[src/rtl/ocm_frame_writer.sv]
// ocm_frame_writer
// ----------------
// Captures one frame of 8-bit pixels from a valid-qualified stream and writes
// them to consecutive OCM0 word addresses through the FPGA-side slave port (s2).
// This is the write-side counterpart of the OCM0 image reader. frame_done is
// meant to drive that reader's start input.
//
// Optional feature: define OCM_FRAME_CHECKSUM_EN to add the 16-bit checksum
// output. It is the modulo-2^16 sum of every accepted pixel in the frame.
//
// Ports
//   clk, reset      system clock; synchronous active-high reset
//   start           single-cycle arm request (honoured only in IDLE)
//   in_data, in_dv  pixel stream; a beat is in_data qualified by in_dv
//   ocm0_*          OCM s2 port: addr, chipselect, clken, write, writedata
//   busy            high while ARMED or WRITE
//   frame_done      one-cycle pulse in the cycle after the last OCM write
//   overrun         sticky: a beat arrived while not armed
//   count           pixels written in the current or last frame (saturating)
//   checksum        (OCM_FRAME_CHECKSUM_EN only) pixel sum of the frame
//   dbg_state       current FSM state, for checkers and debug
//
// Handshake: there is no back-pressure. Every cycle with in_dv=1 in ARMED or
// WRITE is an accepted beat. Its write appears on the OCM port one cycle later.
// Beats in any other state are dropped.
module ocm_frame_writer #(
    parameter int ADDR_WIDTH   = 17,
    parameter int BASE_ADDR    = 0,
    parameter int FRAME_PIXELS = 784
) (
    input  logic                  clk,
    input  logic                  reset,
    input  logic                  start,
    input  logic [7:0]            in_data,
    input  logic                  in_dv,
    output logic [ADDR_WIDTH-1:0] ocm0_addr,
    output logic                  ocm0_chip,
    output logic                  ocm0_clk_enab,
    output logic                  ocm0_write,
    output logic [7:0]            ocm0_writedata,
    output logic                  busy,
    output logic                  frame_done,
    output logic                  overrun,
    output logic [15:0]           count,
`ifdef OCM_FRAME_CHECKSUM_EN
    output logic [15:0]           checksum,
`endif
    output logic [1:0]            dbg_state
);

    typedef enum logic [1:0] {
        S_IDLE  = 2'd0,
        S_ARMED = 2'd1,
        S_WRITE = 2'd2,
        S_DONE  = 2'd3
    } state_t;

    localparam logic [ADDR_WIDTH-1:0] BASE = ADDR_WIDTH'(BASE_ADDR);
    localparam logic [ADDR_WIDTH-1:0] LAST = ADDR_WIDTH'(FRAME_PIXELS - 1);

    state_t                  state_q, state_d;
    logic [ADDR_WIDTH-1:0]   index_q, index_d;
    logic [ADDR_WIDTH-1:0]   addr_q, addr_d;
    logic [7:0]              wdata_q, wdata_d;
    logic                    write_q, write_d;
    logic                    busy_q, busy_d;
    logic                    done_q, done_d;
    logic                    ovr_q, ovr_d;
    logic                    cen_q;
    logic [15:0]             count_q, count_d;
    logic [15:0]             csum_q, csum_d;
    logic                    accept;

    always_comb begin
        state_d = state_q;
        index_d = index_q;
        addr_d  = addr_q;
        wdata_d = wdata_q;
        write_d = 1'b0;
        ovr_d   = ovr_q;
        count_d = count_q;
        csum_d  = csum_q;
        accept  = 1'b0;

        case (state_q)
            S_IDLE: begin
                // A beat that arrives together with start is dropped.
                // It does not count as an overrun.
                if (start) begin
                    state_d = S_ARMED;
                    index_d = '0;
                    count_d = '0;
                    ovr_d   = 1'b0;
                    csum_d  = '0;
                end else if (in_dv) begin
                    ovr_d = 1'b1;
                end
            end
            S_ARMED, S_WRITE: begin
                if (in_dv) begin
                    accept = 1'b1;
                    // With FRAME_PIXELS=1 the first beat from ARMED is
                    // already the last one, so ARMED goes straight to DONE.
                    state_d = (index_q == LAST) ? S_DONE : S_WRITE;
                end
            end
            S_DONE: begin
                state_d = S_IDLE;
                if (in_dv) ovr_d = 1'b1;
            end
            default: state_d = S_IDLE;
        endcase

        if (accept) begin
            write_d = 1'b1;
            addr_d  = BASE + index_q;
            wdata_d = in_data;
            index_d = index_q + 1'b1;
            count_d = (count_q == 16'hFFFF) ? count_q : count_q + 16'd1;
            csum_d  = csum_q + {8'h00, in_data};
        end

        busy_d = (state_d == S_ARMED) || (state_d == S_WRITE);
        // DONE holds the final write, so the pulse lands in the cycle after it.
        done_d = (state_q == S_DONE);
    end

    always_ff @(posedge clk) begin
        if (reset) begin
            state_q <= S_IDLE;
            index_q <= '0;
            addr_q  <= BASE;
            wdata_q <= '0;
            write_q <= 1'b0;
            busy_q  <= 1'b0;
            done_q  <= 1'b0;
            ovr_q   <= 1'b0;
            cen_q   <= 1'b0;
            count_q <= '0;
            csum_q  <= '0;
        end else begin
            state_q <= state_d;
            index_q <= index_d;
            addr_q  <= addr_d;
            wdata_q <= wdata_d;
            write_q <= write_d;
            busy_q  <= busy_d;
            done_q  <= done_d;
            ovr_q   <= ovr_d;
            cen_q   <= 1'b1;
            count_q <= count_d;
            csum_q  <= csum_d;
        end
    end

    assign ocm0_addr      = addr_q;
    assign ocm0_chip      = write_q;
    assign ocm0_write     = write_q;
    assign ocm0_writedata = wdata_q;
    assign ocm0_clk_enab  = cen_q;
    assign busy           = busy_q;
    assign frame_done     = done_q;
    assign overrun        = ovr_q;
    assign count          = count_q;
    assign dbg_state      = state_q;
`ifdef OCM_FRAME_CHECKSUM_EN
    assign checksum       = csum_q;
`else
    // The running sum is only observable when the checksum port exists.
    logic unused_csum;
    assign unused_csum = ^csum_q;
`endif

endmodule

[config.mk]
export PLATFORM = ihp-sg13g2
export DESIGN_NAME = ocm_frame_writer
export DESIGN_NICKNAME = d
export VERILOG_FILES = /design/src/rtl/ocm_frame_writer.sv
export SDC_FILE = /design/constraint.sdc
export NUM_CORES = 1
export LEC_CHECK = 0
export BUFFER_PORTS_ARGS = -buffer_cell sg13g2_buf_2
export CAP_MARGIN = 15
export CORE_MARGIN = 18
export CORE_UTILIZATION = 51
export DETAILED_ROUTE_END_ITERATION = 12
export HOLD_SLACK_MARGIN = 0.12
export PLACE_DENSITY_LB_ADDON = 0.25
export SLEW_MARGIN = 20
export SYNTH_ARGS = -nofsm -noshare
export SYNTH_HDL_FRONTEND = slang
export SYNTH_SLANG_ARGS = --single-unit
[constraint.sdc]
create_clock -name clk -period 1.5 [get_ports clk]
set_clock_uncertainty 0.2 [all_clocks]
set_input_delay 0.375 -clock clk [delete_from_list [all_inputs] [get_ports clk]]
set_output_delay 0.375 -clock clk [all_outputs]
set_load 0.005 [all_outputs]
; Yosys cells after proc, flatten, opt, wreduce, memory -nomap -nowiden
; Index checks and enable logic that the tools add are counted.
[op_classes]
reduce_logical = 8
div = 0
eq_ne = 8
muxes = 18
multipliers = 0
shifts = 0
n_bitwise = 0
add_sub_neg = 2
n_lt_le_gt_ge = 0
[op_table]
columns = cell, count
row1 = $mux 16, 4
row2 = $mux 17, 3
row3 = $add 17x1->17 const B, 1
row4 = $eq 17x10->1 const B, 1
row5 = $add 16x1->16 const B, 1
row6 = $eq 16x16->1 const B, 1
row7 = $mux 1, 7
row8 = $eq 2x2->1 const B, 3
row9 = $pmux 2 s3, 1
row10 = $reduce_bool 2->1, 3
row11 = $eq 2x1->1 const B, 2
row12 = $mux 2, 2
row13 = $reduce_and 3->1, 1
row14 = $logic_not 2->1, 1
row15 = $ne 2x2->1 const B, 1
row16 = $pmux 1 s2, 1
row17 = $reduce_and 2->1, 1
row18 = $reduce_or 2->1, 1
row19 = $logic_or 1x1->1, 1
[totals]
register_bits = 65
elab_cells = 46
mem_count = 0
latchBits = 0
mem_bits_ro = 0
ramBits = 0

; Depth between registers and ports, before layout
; Gate-level depths: netlist (run 1).
[logic_depth]
ltp_word = 6
mapped_depth = 8
mapped_depth_nobuf = 6

; Least setup slack after synthesis (run 1)
; OpenSTA, ideal clock, no wires.
[synth_timing]
path_kind = register to register
from = register count_q[0], in the netlist count[0]
to = register count_q[8], in the netlist count[8]
n_path_buf = 1
t_arrival_ns = 1.136
required_time_ns = 1.174
slack_ns = 0.038
stages_incl_launch_ff = 7
synth_period_minus_slack_ns = 1.462
path_cell_list = dfrbpq_1 -> nand3_1 -> nor4_2 -> and4_1 -> buf_8 -> o21ai_1 -> a21oi_1
[synth_via]
elab_chain_cells = 3
word_cells_on_any_way = 6
[synth_lines]
columns = element, line
row1 = from (decl), 70  ; logic [15:0] count_q, count_d;
row2 = from (signal assigned), 151  ; count_q <= count_d;
row3 = $add 16x1->16 / $eq 16x16->1 (equally long branches), 119  ; count_d = (count_q == 16'hFFFF) ? count_q : count_q + 16'd1;
row4 = $mux 16 / $ne 2x2->1 (equally long branches), --
row5 = $mux 16 / $reduce_and 3->1 (equally long branches), --
; Parallel ways exist; a longest one is shown, timed or not. The select of a mux whose other input is x is not followed.
; A chain may end at the register's enable or synchronous reset.

; Final worst setup path (run 1)
[layout_timing]
from = register state_q[0], in the netlist dbg_state[0]
to = register wdata_q[0], in the netlist ocm0_writedata[0]
[layout_via]
elab_chain_cells = 3
word_cells_on_any_way = 4
[layout_lines]
columns = element, line
row1 = from (decl), 61  ; state_t state_q, state_d;
row2 = from (signal assigned), 142  ; state_q <= state_d;
row3 = $eq 2x1->1 / $eq 2x2->1 (equally long branches), 85  ; case (state_q)
row4 = $reduce_or 2->1 (*), 85
row5 = $mux 1 (*), 85
row6 = to (signal assigned), 145  ; wdata_q <= wdata_d;
row7 = to (decl), 64  ; logic [7:0] wdata_q, wdata_d;
; Every way passes the cells marked *; elsewhere a longest branch is shown, timed or not.

==> results of run 1 <==
[kinds of logic (layout without fill, tap and decap cells)]
kind of cell              Yosys count  in the layout
and+or+nand+nor                   172            172
AOI/OAI and AO/OA                 100            100
DFF                                65             65
buffers and inverters              40            197
xor gates and xnor gates            2              2
muxes                               2              2
other                               1             65
[cell usage after synthesis (2+ instances only)]
master | number | area share
nand3b_1 | 4 | 0.0085
a221oi_1 | 2 | 0.0049
mux2_1 | 2 | 0.0061
buf_2 | 7 | 0.011
nor2b_1 | 2 | 0.0030
inv_1 | 14 | 0.013
nand4_1 | 6 | 0.011
nand2b_1 | 9 | 0.014
nand3_1 | 13 | 0.020
and3_1 | 5 | 0.011
or2_1 | 4 | 0.0061
and4_1 | 2 | 0.0049
and2_1 | 9 | 0.014
buf_1 | 18 | 0.022
a21oi_1 | 61 | 0.092
a22oi_1 | 6 | 0.011
or4_1 | 2 | 0.0049
nor3_2 | 3 | 0.0082
nor3_1 | 11 | 0.017
nand2_1 | 69 | 0.084
dfrbpq_1 | 65 | 0.53
a21o_1 | 2 | 0.0042
nor4_1 | 5 | 0.0091
nor2_1 | 26 | 0.032
o21ai_1 | 29 | 0.044
[state kept, by name, summed over array words and instances (netlist names)]
name,count
busy,1
count,16
dbg_state,2
frame_done,1
index_q,17
ocm0_addr,17
ocm0_chip,1
ocm0_clk_enab,1
ocm0_writedata,8
overrun,1
[worst reg2reg max path, delay by kind of cell (launching register included)]
family,cells,stage delay (ps)
buf+inv,3,350
compound gates,1,100
xor+xnor,1,180
simple gates,2,240
flops,1,240
[layout make-up]
type                       count  share of cell area
sequential                    65              0.3836
multi-input combinational    276              0.3043
timing repair buffer         151              0.1892
tie                           65             0.05679
clock buffer                  17             0.04718
clock inverter                15            0.009830
inverter                      14            0.009174
[power by group through the flow]
stage	combinational, W	clock (W)	sequential (W)
floorplan	0.000135	0	0.00241
global placement	0.000218	0	0.00241
detailed placement	0.000223	0	0.00241
CTS	0.000254	0.00137	0.00239
global route	0.000294	0.00145	0.00239
finish	0.000265	0.00135	0.00239
[worst max path at each step]
stage	to	cells after the start
2_1_floorplan	count[8]	6
3_3_place_gp	count[0]	7
3_5_place_dp	index_q[6]	7
4_1_cts	count[14]	6
5_1_grt	index_q[12]	7
6_report	ocm0_writedata[0]	7
[routing by layer]
layer	GRT usage	up-vias
Metal1	-	1725
Metal4	0	0
Metal2	0.2304	1448
Metal5	0	-
Metal3	0.1126	84
[through the flow]
stage	std cells	hold WS, ps
2_1_floorplan	446	79.97
3_3_place_gp	530	84.92
3_5_place_dp	530	89.08
4_1_cts	598	120.2
5_1_grt	603	132.3
6_report	603	118.5
[what timing repair did]
item	in CTS	in global routing
setup endpoints to repair	2	36
hold buffers	34	0
pin swaps	1	6
hold endpoints to repair	25	0
resized for setup	0	10
setup buffers	2	5
==> metrics, run 1 <==
Hold Path End ocm0_addr[11]; dpl ws -70.60 ps; root buffer cell buf_4; drt total wl 12,370 µm; synth warn 1; reg2reg setup slack about 59 ps; routed wl Metal3 4811 µm; Tightest Pin Transition 191.8 ps; clock period minus worst slack 1441 ps; cell family with most CP delay buffers and inverters; die area 20,830 µm²; cell-internal power 0.003323 W; num ports 61; Slew headroom 0.9235; Fmax 693.8 MHz; LEAKAGE 246.7 nW; Metal4 wire len 481 µm; first-pass GRT wire length 19,580 µm; Clk pwr share 0.337; Worst Slack Setup Final 58.73 ps; Metal2 Wirelength 7072 µm; Sw Share 0.1689; max-fanout violation count 1; clock transition at the registers of the reported paths 30 ps; simple logic cell fraction of the synthesized area 0.2504; H-tree depth 4; Port Buffers 60; Worst VDD drop between 5 and 6 mV; Vias/cell around 5.4; reg2reg end ocm0_writedata[0]; Final Util 0.7267; Cell Chain, Critical Path xor2_1, and2_1, buf_8, buf_2, buf_2, nand2_1, a21oi_1; most used cell, CP buf_2; Crit-path slowest cell dfrbpq_1; RR Startpoint dbg_state[0]; violated checks fanout limit; RSZ-0062 raised after global routing true; total CTS buffers 17; first drt pass iteration count 4; CP arrival about 1400 ps; Syn Area/Cell 15.67 µm²; CORE AREA between 10,000 and 15,000 µm²; Worst Path Buf+Inv 3; # diodes 0; placed standard-cell area about 7000 µm²; flops & latches, synth 65; Sequential Power Share 0.597; Remaining DRCs 0; chip width 144.3 µm; commonest register cell after synthesis dfrbpq_1; Hold Crit Start ocm0_addr[11]; clock latency on the worst-skew pair 330 ps; vias in the first global route 3,158; design area 8306 µm²; critical path type reg2reg; TNS Setup 0 ps; initial antenna violation count 0; PwrDens just under 500 nW/µm²; Compound-Gate Fraction of Synth Area 0.1564; Detail Route Antenna Nets 0; mapped cell area 5986 µm²; crit share post-route 0.9608; slowest stage delay, CP 240 ps; WP data required 1500 ps; switching pwr 0.0006754 W; Tot Pwr between 0.003 and 0.004 W; fin nets about 600; clk buf depth 2; CTS tree built; top layer used by detailed routing Metal4; highest-count cells in the layout ignoring fill and taps 74 x buf_2, 69 x nand2_1, 65 x tiehi, 64 x dfrbpq_1, 61 x a21oi_1; outcome complete, but fails checks; mux cell area share after synthesis 0.006063; part of the Yosys area used for sequential elements 0.5320; grt ovf 0; via count 3,257; register area approximately 3200 µm²; Post-DP HPWL 8562 µm; Yosys cell types 31; Reg2Reg Depth 7; final hold viol count 0; Worst setup EP type register; post-synthesis xor/xnor area fraction 0.004850; area added between synthesis and finish 38.77%; clock sink total 65; commonest non-fill, non-tap cell in the layout buf_2; gr usage total 0.08193; die height 144.3 µm; Initial Utilization 0.5237; WL/cell ~21 µm; RD Place Congestion 0.5194; critical path peak fanout 8; main combinational cell family by area after synthesis simple AND/OR/NAND/NOR gates; largest net degree at the start of global routing 17; worst hold path class reg2reg; Mapped Cells between 300 and 400; multi-input combinational cell area 2527 µm²; n_taps 0; Combinational Power Share 0.066; Max Cap Viol 0; setup violators final 0; Hold Path Cell Cnt 2; Startpoint Class register; Layout fillers 535; row count 28; CP Launch Point dbg_state[0]; Initial DRC Count approximately 220; share of layout cells above drive strength 1 0.1708; fin. max-slew vios 0
Note: power is estimated with default switching activity, not from simulation.
==> inputs of run 2 (changes only) <==
==> constraint.sdc (replaced) <==
create_clock -name clk -period 1.5 [get_ports clk]
set_clock_uncertainty 0.2 [all_clocks]
set_input_delay 0.075 -clock clk [delete_from_list [all_inputs] [get_ports clk]]
set_output_delay 0.075 -clock clk [all_outputs]
set_load 0.005 [all_outputs]
==> metrics, run 2 (same netlist as run 1, synthesis figures left out) <==
outcome complete, but fails checks; violated checks fanout limit; root buffer cell buf_4; area added between synthesis and finish 39.62%; final hold viol count 0 (unchanged); die area 20,830 µm² (unchanged); Worst VDD drop 6.014 mV (+5.3%); Initial DRC Count 187 (-14%); Worst setup EP type register; Startpoint Class register; max-fanout violation count 1 (unchanged); num ports 61 (unchanged); Post-DP HPWL 9047 µm (+5.7%); critical path peak fanout 8 (unchanged); Vias/cell 5.468 (+1.2%); initial antenna violation count 0 (unchanged); WP data required 1510 ps (about the same); register area 3188 µm² (about the same); CTS tree built; Port Buffers 60 (unchanged); first drt pass iteration count 4 (unchanged); chip width 144.3 µm (unchanged); clock latency on the worst-skew pair 330 ps (about the same); die height 144.3 µm (unchanged); worst hold path class reg2reg; Slew headroom 0.8912 (-0.03229); Hold Slack 117.8 ps (-0.6110 ps); PwrDens 481.6 nW/µm² (about the same); highest-count cells in the layout ignoring fill and taps 71 x buf_2, 69 x nand2_1, 65 x tiehi, 63 x dfrbpq_1, 61 x a21oi_1; # diodes 0 (unchanged); TNS Setup 0 ps (unchanged); gr usage total 0.08804 (+0.006113); Remaining DRCs 0 (unchanged); largest net degree at the start of global routing 17 (unchanged); grt ovf 0 (unchanged); clock transition at the registers of the reported paths 30 ps (about the same); vias in the first global route 3,330 (+5.4%); total CTS buffers 17 (unchanged); RSZ-0062 raised after global routing false; fin nets 601 (-0.17%); CORE AREA 11,430 µm² (unchanged); fin. max-slew vios 0 (unchanged); Initial Utilization 0.5237 (unchanged); LEAKAGE 243.8 nW (-1.2%); commonest non-fill, non-tap cell in the layout buf_2; H-tree depth 4 (unchanged); first-pass GRT wire length 21,180 µm (+8.1%); share of layout cells above drive strength 1 0.1694 (-0.001377); multi-input combinational cell area 2511 µm² (-0.65%); critical path type reg2reg; drt total wl 13,040 µm (+5.4%); Layout fillers 533 (-0.37%); via count 3,292 (+1.1%); Max Cap Viol 0 (unchanged); row count 28 (unchanged); Detail Route Antenna Nets 0 (unchanged); Tightest Pin Transition 272.8 ps (+80.97 ps); n_taps 0 (unchanged); clock period minus worst slack 1418 ps (-23.55 ps); CP arrival 1430 ps (about the same); clock sink total 65 (unchanged); Fmax 705.4 MHz (+1.7%); clk buf depth 2 (unchanged); setup violators final 0 (unchanged); RD Place Congestion 0.5032 (-3.1%); crit share post-route 0.9452 (-0.01570); WL/cell 21.65 µm (+5.6%)
-- run 2: cell count changes in the layout (fill, tap and decap cells not counted), sizes merged --
cell | previous run | this run
buf | 134 | 124
dlygate4sd3 | 34 | 43
-- run 2: area by class of cell --
type,count,area share
Timing Repair Buffer,150,0.1958
Sequential cell,65,0.3815
Clock buffer,17,0.04690
Tie cell,65,0.05645
Multi-Input combinational cell,276,0.3005
Clock inverter,15,0.009770
Inverter,14,0.009119
-- run 2: power by group --
| group | internal, W | switching (W) | total [W] |
|---|---|---|---|
| Clock | 0.000833 | 0.000529 | 0.00136 |
| Combinational | 0.000120 | 0.000155 | 0.000275 |
| Sequential | 0.00238 | 0.0000106 | 0.00239 |
| Total | 0.00333 | 0.000695 | 0.00402 |
-- run 2: worst max-delay path, cell delays in order, from the launching register on --
cell and delay, ps:
dfrbpq_2 220, nor2b_1 150, a22oi_1 170, buf_2 180, buf_1 130, nor3_1 180, nor3_2 70
-- run 2: final timing paths --
path	endpoint	from	depth (start not counted)	slack (ps)
worst min-delay path	ocm0_writedata[7]	ocm0_writedata[7]	2	120
worst max register to register	count[3]	dbg_state[0]	6	80
worst max-delay path	count[3]	dbg_state[0]	6	80
worst min register to register	ocm0_writedata[7]	ocm0_writedata[7]	2	120
-- run 2: repair_timing --
item	in CTS	in global routing
endpoints found under the hold margin	65	0
hold buffers	43	0
setup buffers	0	1
setup endpoints to repair	0	43
gates resized for setup	0	11
-- run 2: routing by layer --
| layer | vias up | wire, µm | track usage |
|---|---|---|---|
| Metal2 | 1469 | 7587 | 0.2513 |
| Metal3 | 99 | 4939 | 0.1162 |
| Metal1 | 1724 | - | - |
| Metal4 | 0 | 508 | 0.002638 |
| Metal5 | - | 0 | 0 |
-- run 2: metrics by stage --
step / utilization / total power [W] / setup WS, ps / cell area, µm² / cells
after floorplan: - / 0.002546 / 37.91 / 6450 / 446
after global placement: 0.6244 / 0.002622 / 66.49 / 7138 / 526
after detailed placement: 0.6244 / 0.002629 / 51.21 / 7138 / 526
after CTS: 0.7273 / 0.004024 / 29.70 / 8314 / 601
after global routing: 0.7311 / 0.004157 / 6.508 / 8357 / 602
final: 0.7311 / 0.004025 / 82.27 / 8357 / 602
==> inputs of run 3 (changes only) <==
--- a/config.mk
+++ b/config.mk
@@ -8,10 +8,11 @@
 export BUFFER_PORTS_ARGS = -buffer_cell sg13g2_buf_2
 export CAP_MARGIN = 15
 export CORE_MARGIN = 18
-export CORE_UTILIZATION = 51
+export CORE_UTILIZATION = 56
 export DETAILED_ROUTE_END_ITERATION = 12
 export HOLD_SLACK_MARGIN = 0.12
 export PLACE_DENSITY_LB_ADDON = 0.25
+export SETUP_SLACK_MARGIN = 0.3
 export SLEW_MARGIN = 20
 export SYNTH_ARGS = -nofsm -noshare
 export SYNTH_HDL_FRONTEND = slang
==> constraint.sdc (replaced) <==
create_clock -name clk -period 1.55 [get_ports clk]
set_clock_uncertainty 0.2 [all_clocks]
set_input_delay 0.0775 -clock clk [delete_from_list [all_inputs] [get_ports clk]]
set_output_delay 0.0775 -clock clk [all_outputs]
set_load 0.005 [all_outputs]
==> metrics, run 3 (same netlist as run 1, synthesis figures left out) <==
Port Buffers 60 (unchanged); commonest non-fill, non-tap cell in the layout buf_2; TNS Setup 0 ps (unchanged); reg2reg setup slack 110 ps (+30 ps); Cell Chain, Critical Path buf_1, nand4_1, or2_2, nor2_1, mux2_1, a21oi_1; RR Startpoint count[5]; CP Launch Point count[5]; largest net degree at the start of global routing 17 (unchanged); H-tree depth 4 (unchanged); clock period minus worst slack 1441 ps (+23.17 ps); # diodes 0 (unchanged); vias in the first global route 3,450 (+3.6%); Initial Utilization 0.5710 (+0.04731); Max Cap Viol 0 (unchanged); Remaining DRCs 0 (unchanged); die height 139.4 µm (-3.4%); Slew headroom 0.8962 (+0.004946); Reg2Reg Depth 6 (unchanged); area added between synthesis and finish 56.26%; Metal4 wire len 2004 µm (+290%); clock latency on the worst-skew pair 340 ps (about the same); PwrDens 432.8 nW/µm² (-10%); LEAKAGE 166.5 nW (-32%); Hold Path Cell Cnt 2 (unchanged); reg2reg end count[8]; Post-DP HPWL 8319 µm (-8.0%); CP arrival 1450 ps (+20 ps); n_taps 0 (unchanged); highest-count cells in the layout ignoring fill and taps 72 x buf_2, 65 x tiehi, 58 x nand2_1, 58 x buf_1, 45 x dlygate4sd3_1; first drt pass iteration count 5 (+1); routed wl Metal3 6366 µm (+29%); worst hold path class reg2reg; share of layout cells above drive strength 1 0.2932 (+0.1238); setup violators final 0 (unchanged); max-fanout violation count 1 (unchanged); num ports 61 (unchanged); violated checks fanout limit; drt total wl 17,590 µm (+35%); Worst Path Buf+Inv 1 (-1); chip width 139.4 µm (-3.4%); critical path type reg2reg; cell family with most CP delay simple AND/OR/NAND/NOR gates; critical path peak fanout 6 (-2); outcome complete, but fails checks; fin. max-slew vios 0 (unchanged); clock transition at the registers of the reported paths 40 ps (about the same); WL/cell 27.14 µm (+25%); via count 4,041 (+23%); total CTS buffers 17 (unchanged); grt ovf 0 (unchanged); Metal2 Wirelength 9198 µm (+21%); RD Place Congestion 0.4822 (-4.2%); Detail Route Antenna Nets 0 (unchanged); first-pass GRT wire length 22,250 µm (+5.1%); CORE AREA 10,480 µm² (-8.3%); Initial DRC Count 594 (+220%); RSZ-0062 raised after global routing true; Vias/cell 6.236 (+14%); Worst VDD drop 8.518 mV (+42%); gr usage total 0.1002 (+0.01219); clock sink total 65 (unchanged); Final Util 0.8922 (+0.1611); fin nets 647 (+7.7%); Startpoint Class register; Crit-path slowest cell or2_2; die area 19,430 µm² (-6.7%); CTS tree built; initial antenna violation count 0 (unchanged); slowest stage delay, CP 220 ps (about the same); critical path endpoint count[8]; Worst path depth 6 (unchanged); Fmax 694.0 MHz (-1.6%); final hold viol count 0 (unchanged); WP data required 1560 ps (+50 ps); row count 27 (-3.6%); Tightest Pin Transition 260.4 ps (-12.40 ps); clk buf depth 2 (unchanged); crit share post-route 0.9296 (-0.01554); Worst setup EP type register; root buffer cell buf_4
-- run 3: changes by cell type in the layout (fill, tap and decap cells not counted), sizes merged --
cell and delta:
buf +43, dlygate4sd2 +1, dlygate4sd3 +2
-- run 3: worst min-delay path: stages (launching register included) --
cell      delay [ps]
dfrbpq_1         180
nand2_1           40
a21oi_1           60
-- run 3: final cells by class --
cell class	instances	area [µm²]
clock buffer	17	391.9
timing repair buffer	196	2346
inverter	14	78.02
multi-input combinational	276	2760
clock inverter	15	81.65
tie	65	471.7
fill	289	1130
sequential	65	3224
-- run 3: metrics by stage --
step                      power (W)  cell area (µm²)  std cells  hold WS [ps]  worst slack (ps)
final                      0.004048             9353        648         124.0             109.1
after global routing       0.004164             9353        648         131.3             7.654
after CTS                  0.003923             8764        623         123.7             151.8
after detailed placement   0.002539             7092        515         45.37             72.60
after global placement     0.002535             7092        515         45.00             121.4
after floorplan            0.002480             6559        446        -16.74             180.4
-- run 3: what timing repair did --
action / CTS / global route
setup buffers: 32 / 23
gates resized for setup: 49 / 63
hold buffers: 44 / 2
pin swaps: 21 / 33
endpoints found under the setup margin: 58 / 51
hold endpoints to repair: 64 / 3
-- run 3: routing by layer --
| metal | part of all wire | up-vias | global-route usage |
|---|---|---|---|
| Metal5 | 0.0011 | - | 0 |
| Metal4 | 0.11 | 4 | 0.005565 |
| Metal3 | 0.36 | 336 | 0.1257 |
| Metal2 | 0.52 | 1877 | 0.2925 |
| Metal1 | - | 1824 | - |
-- run 3: how the worst min path moves through the flow --
stage	startpoint	end	slack [ps]
CTS	index_q[12]	ocm0_addr[12]	120
floorplan	in_data[0]	ocm0_writedata[0]	-20
global route	in_dv	busy	130
finish	ocm0_addr[1]	ocm0_addr[1]	120
detailed placement	reset	count[15]	50
global placement	reset	count[15]	40
-- run 3: power breakdown --
part | total (W) | switching [W] | internal, W
registers | 0.00231 | 0.0000108 | 0.00230
logic | 0.000393 | 0.000197 | 0.000196
clock network | 0.00134 | 0.000534 | 0.000806
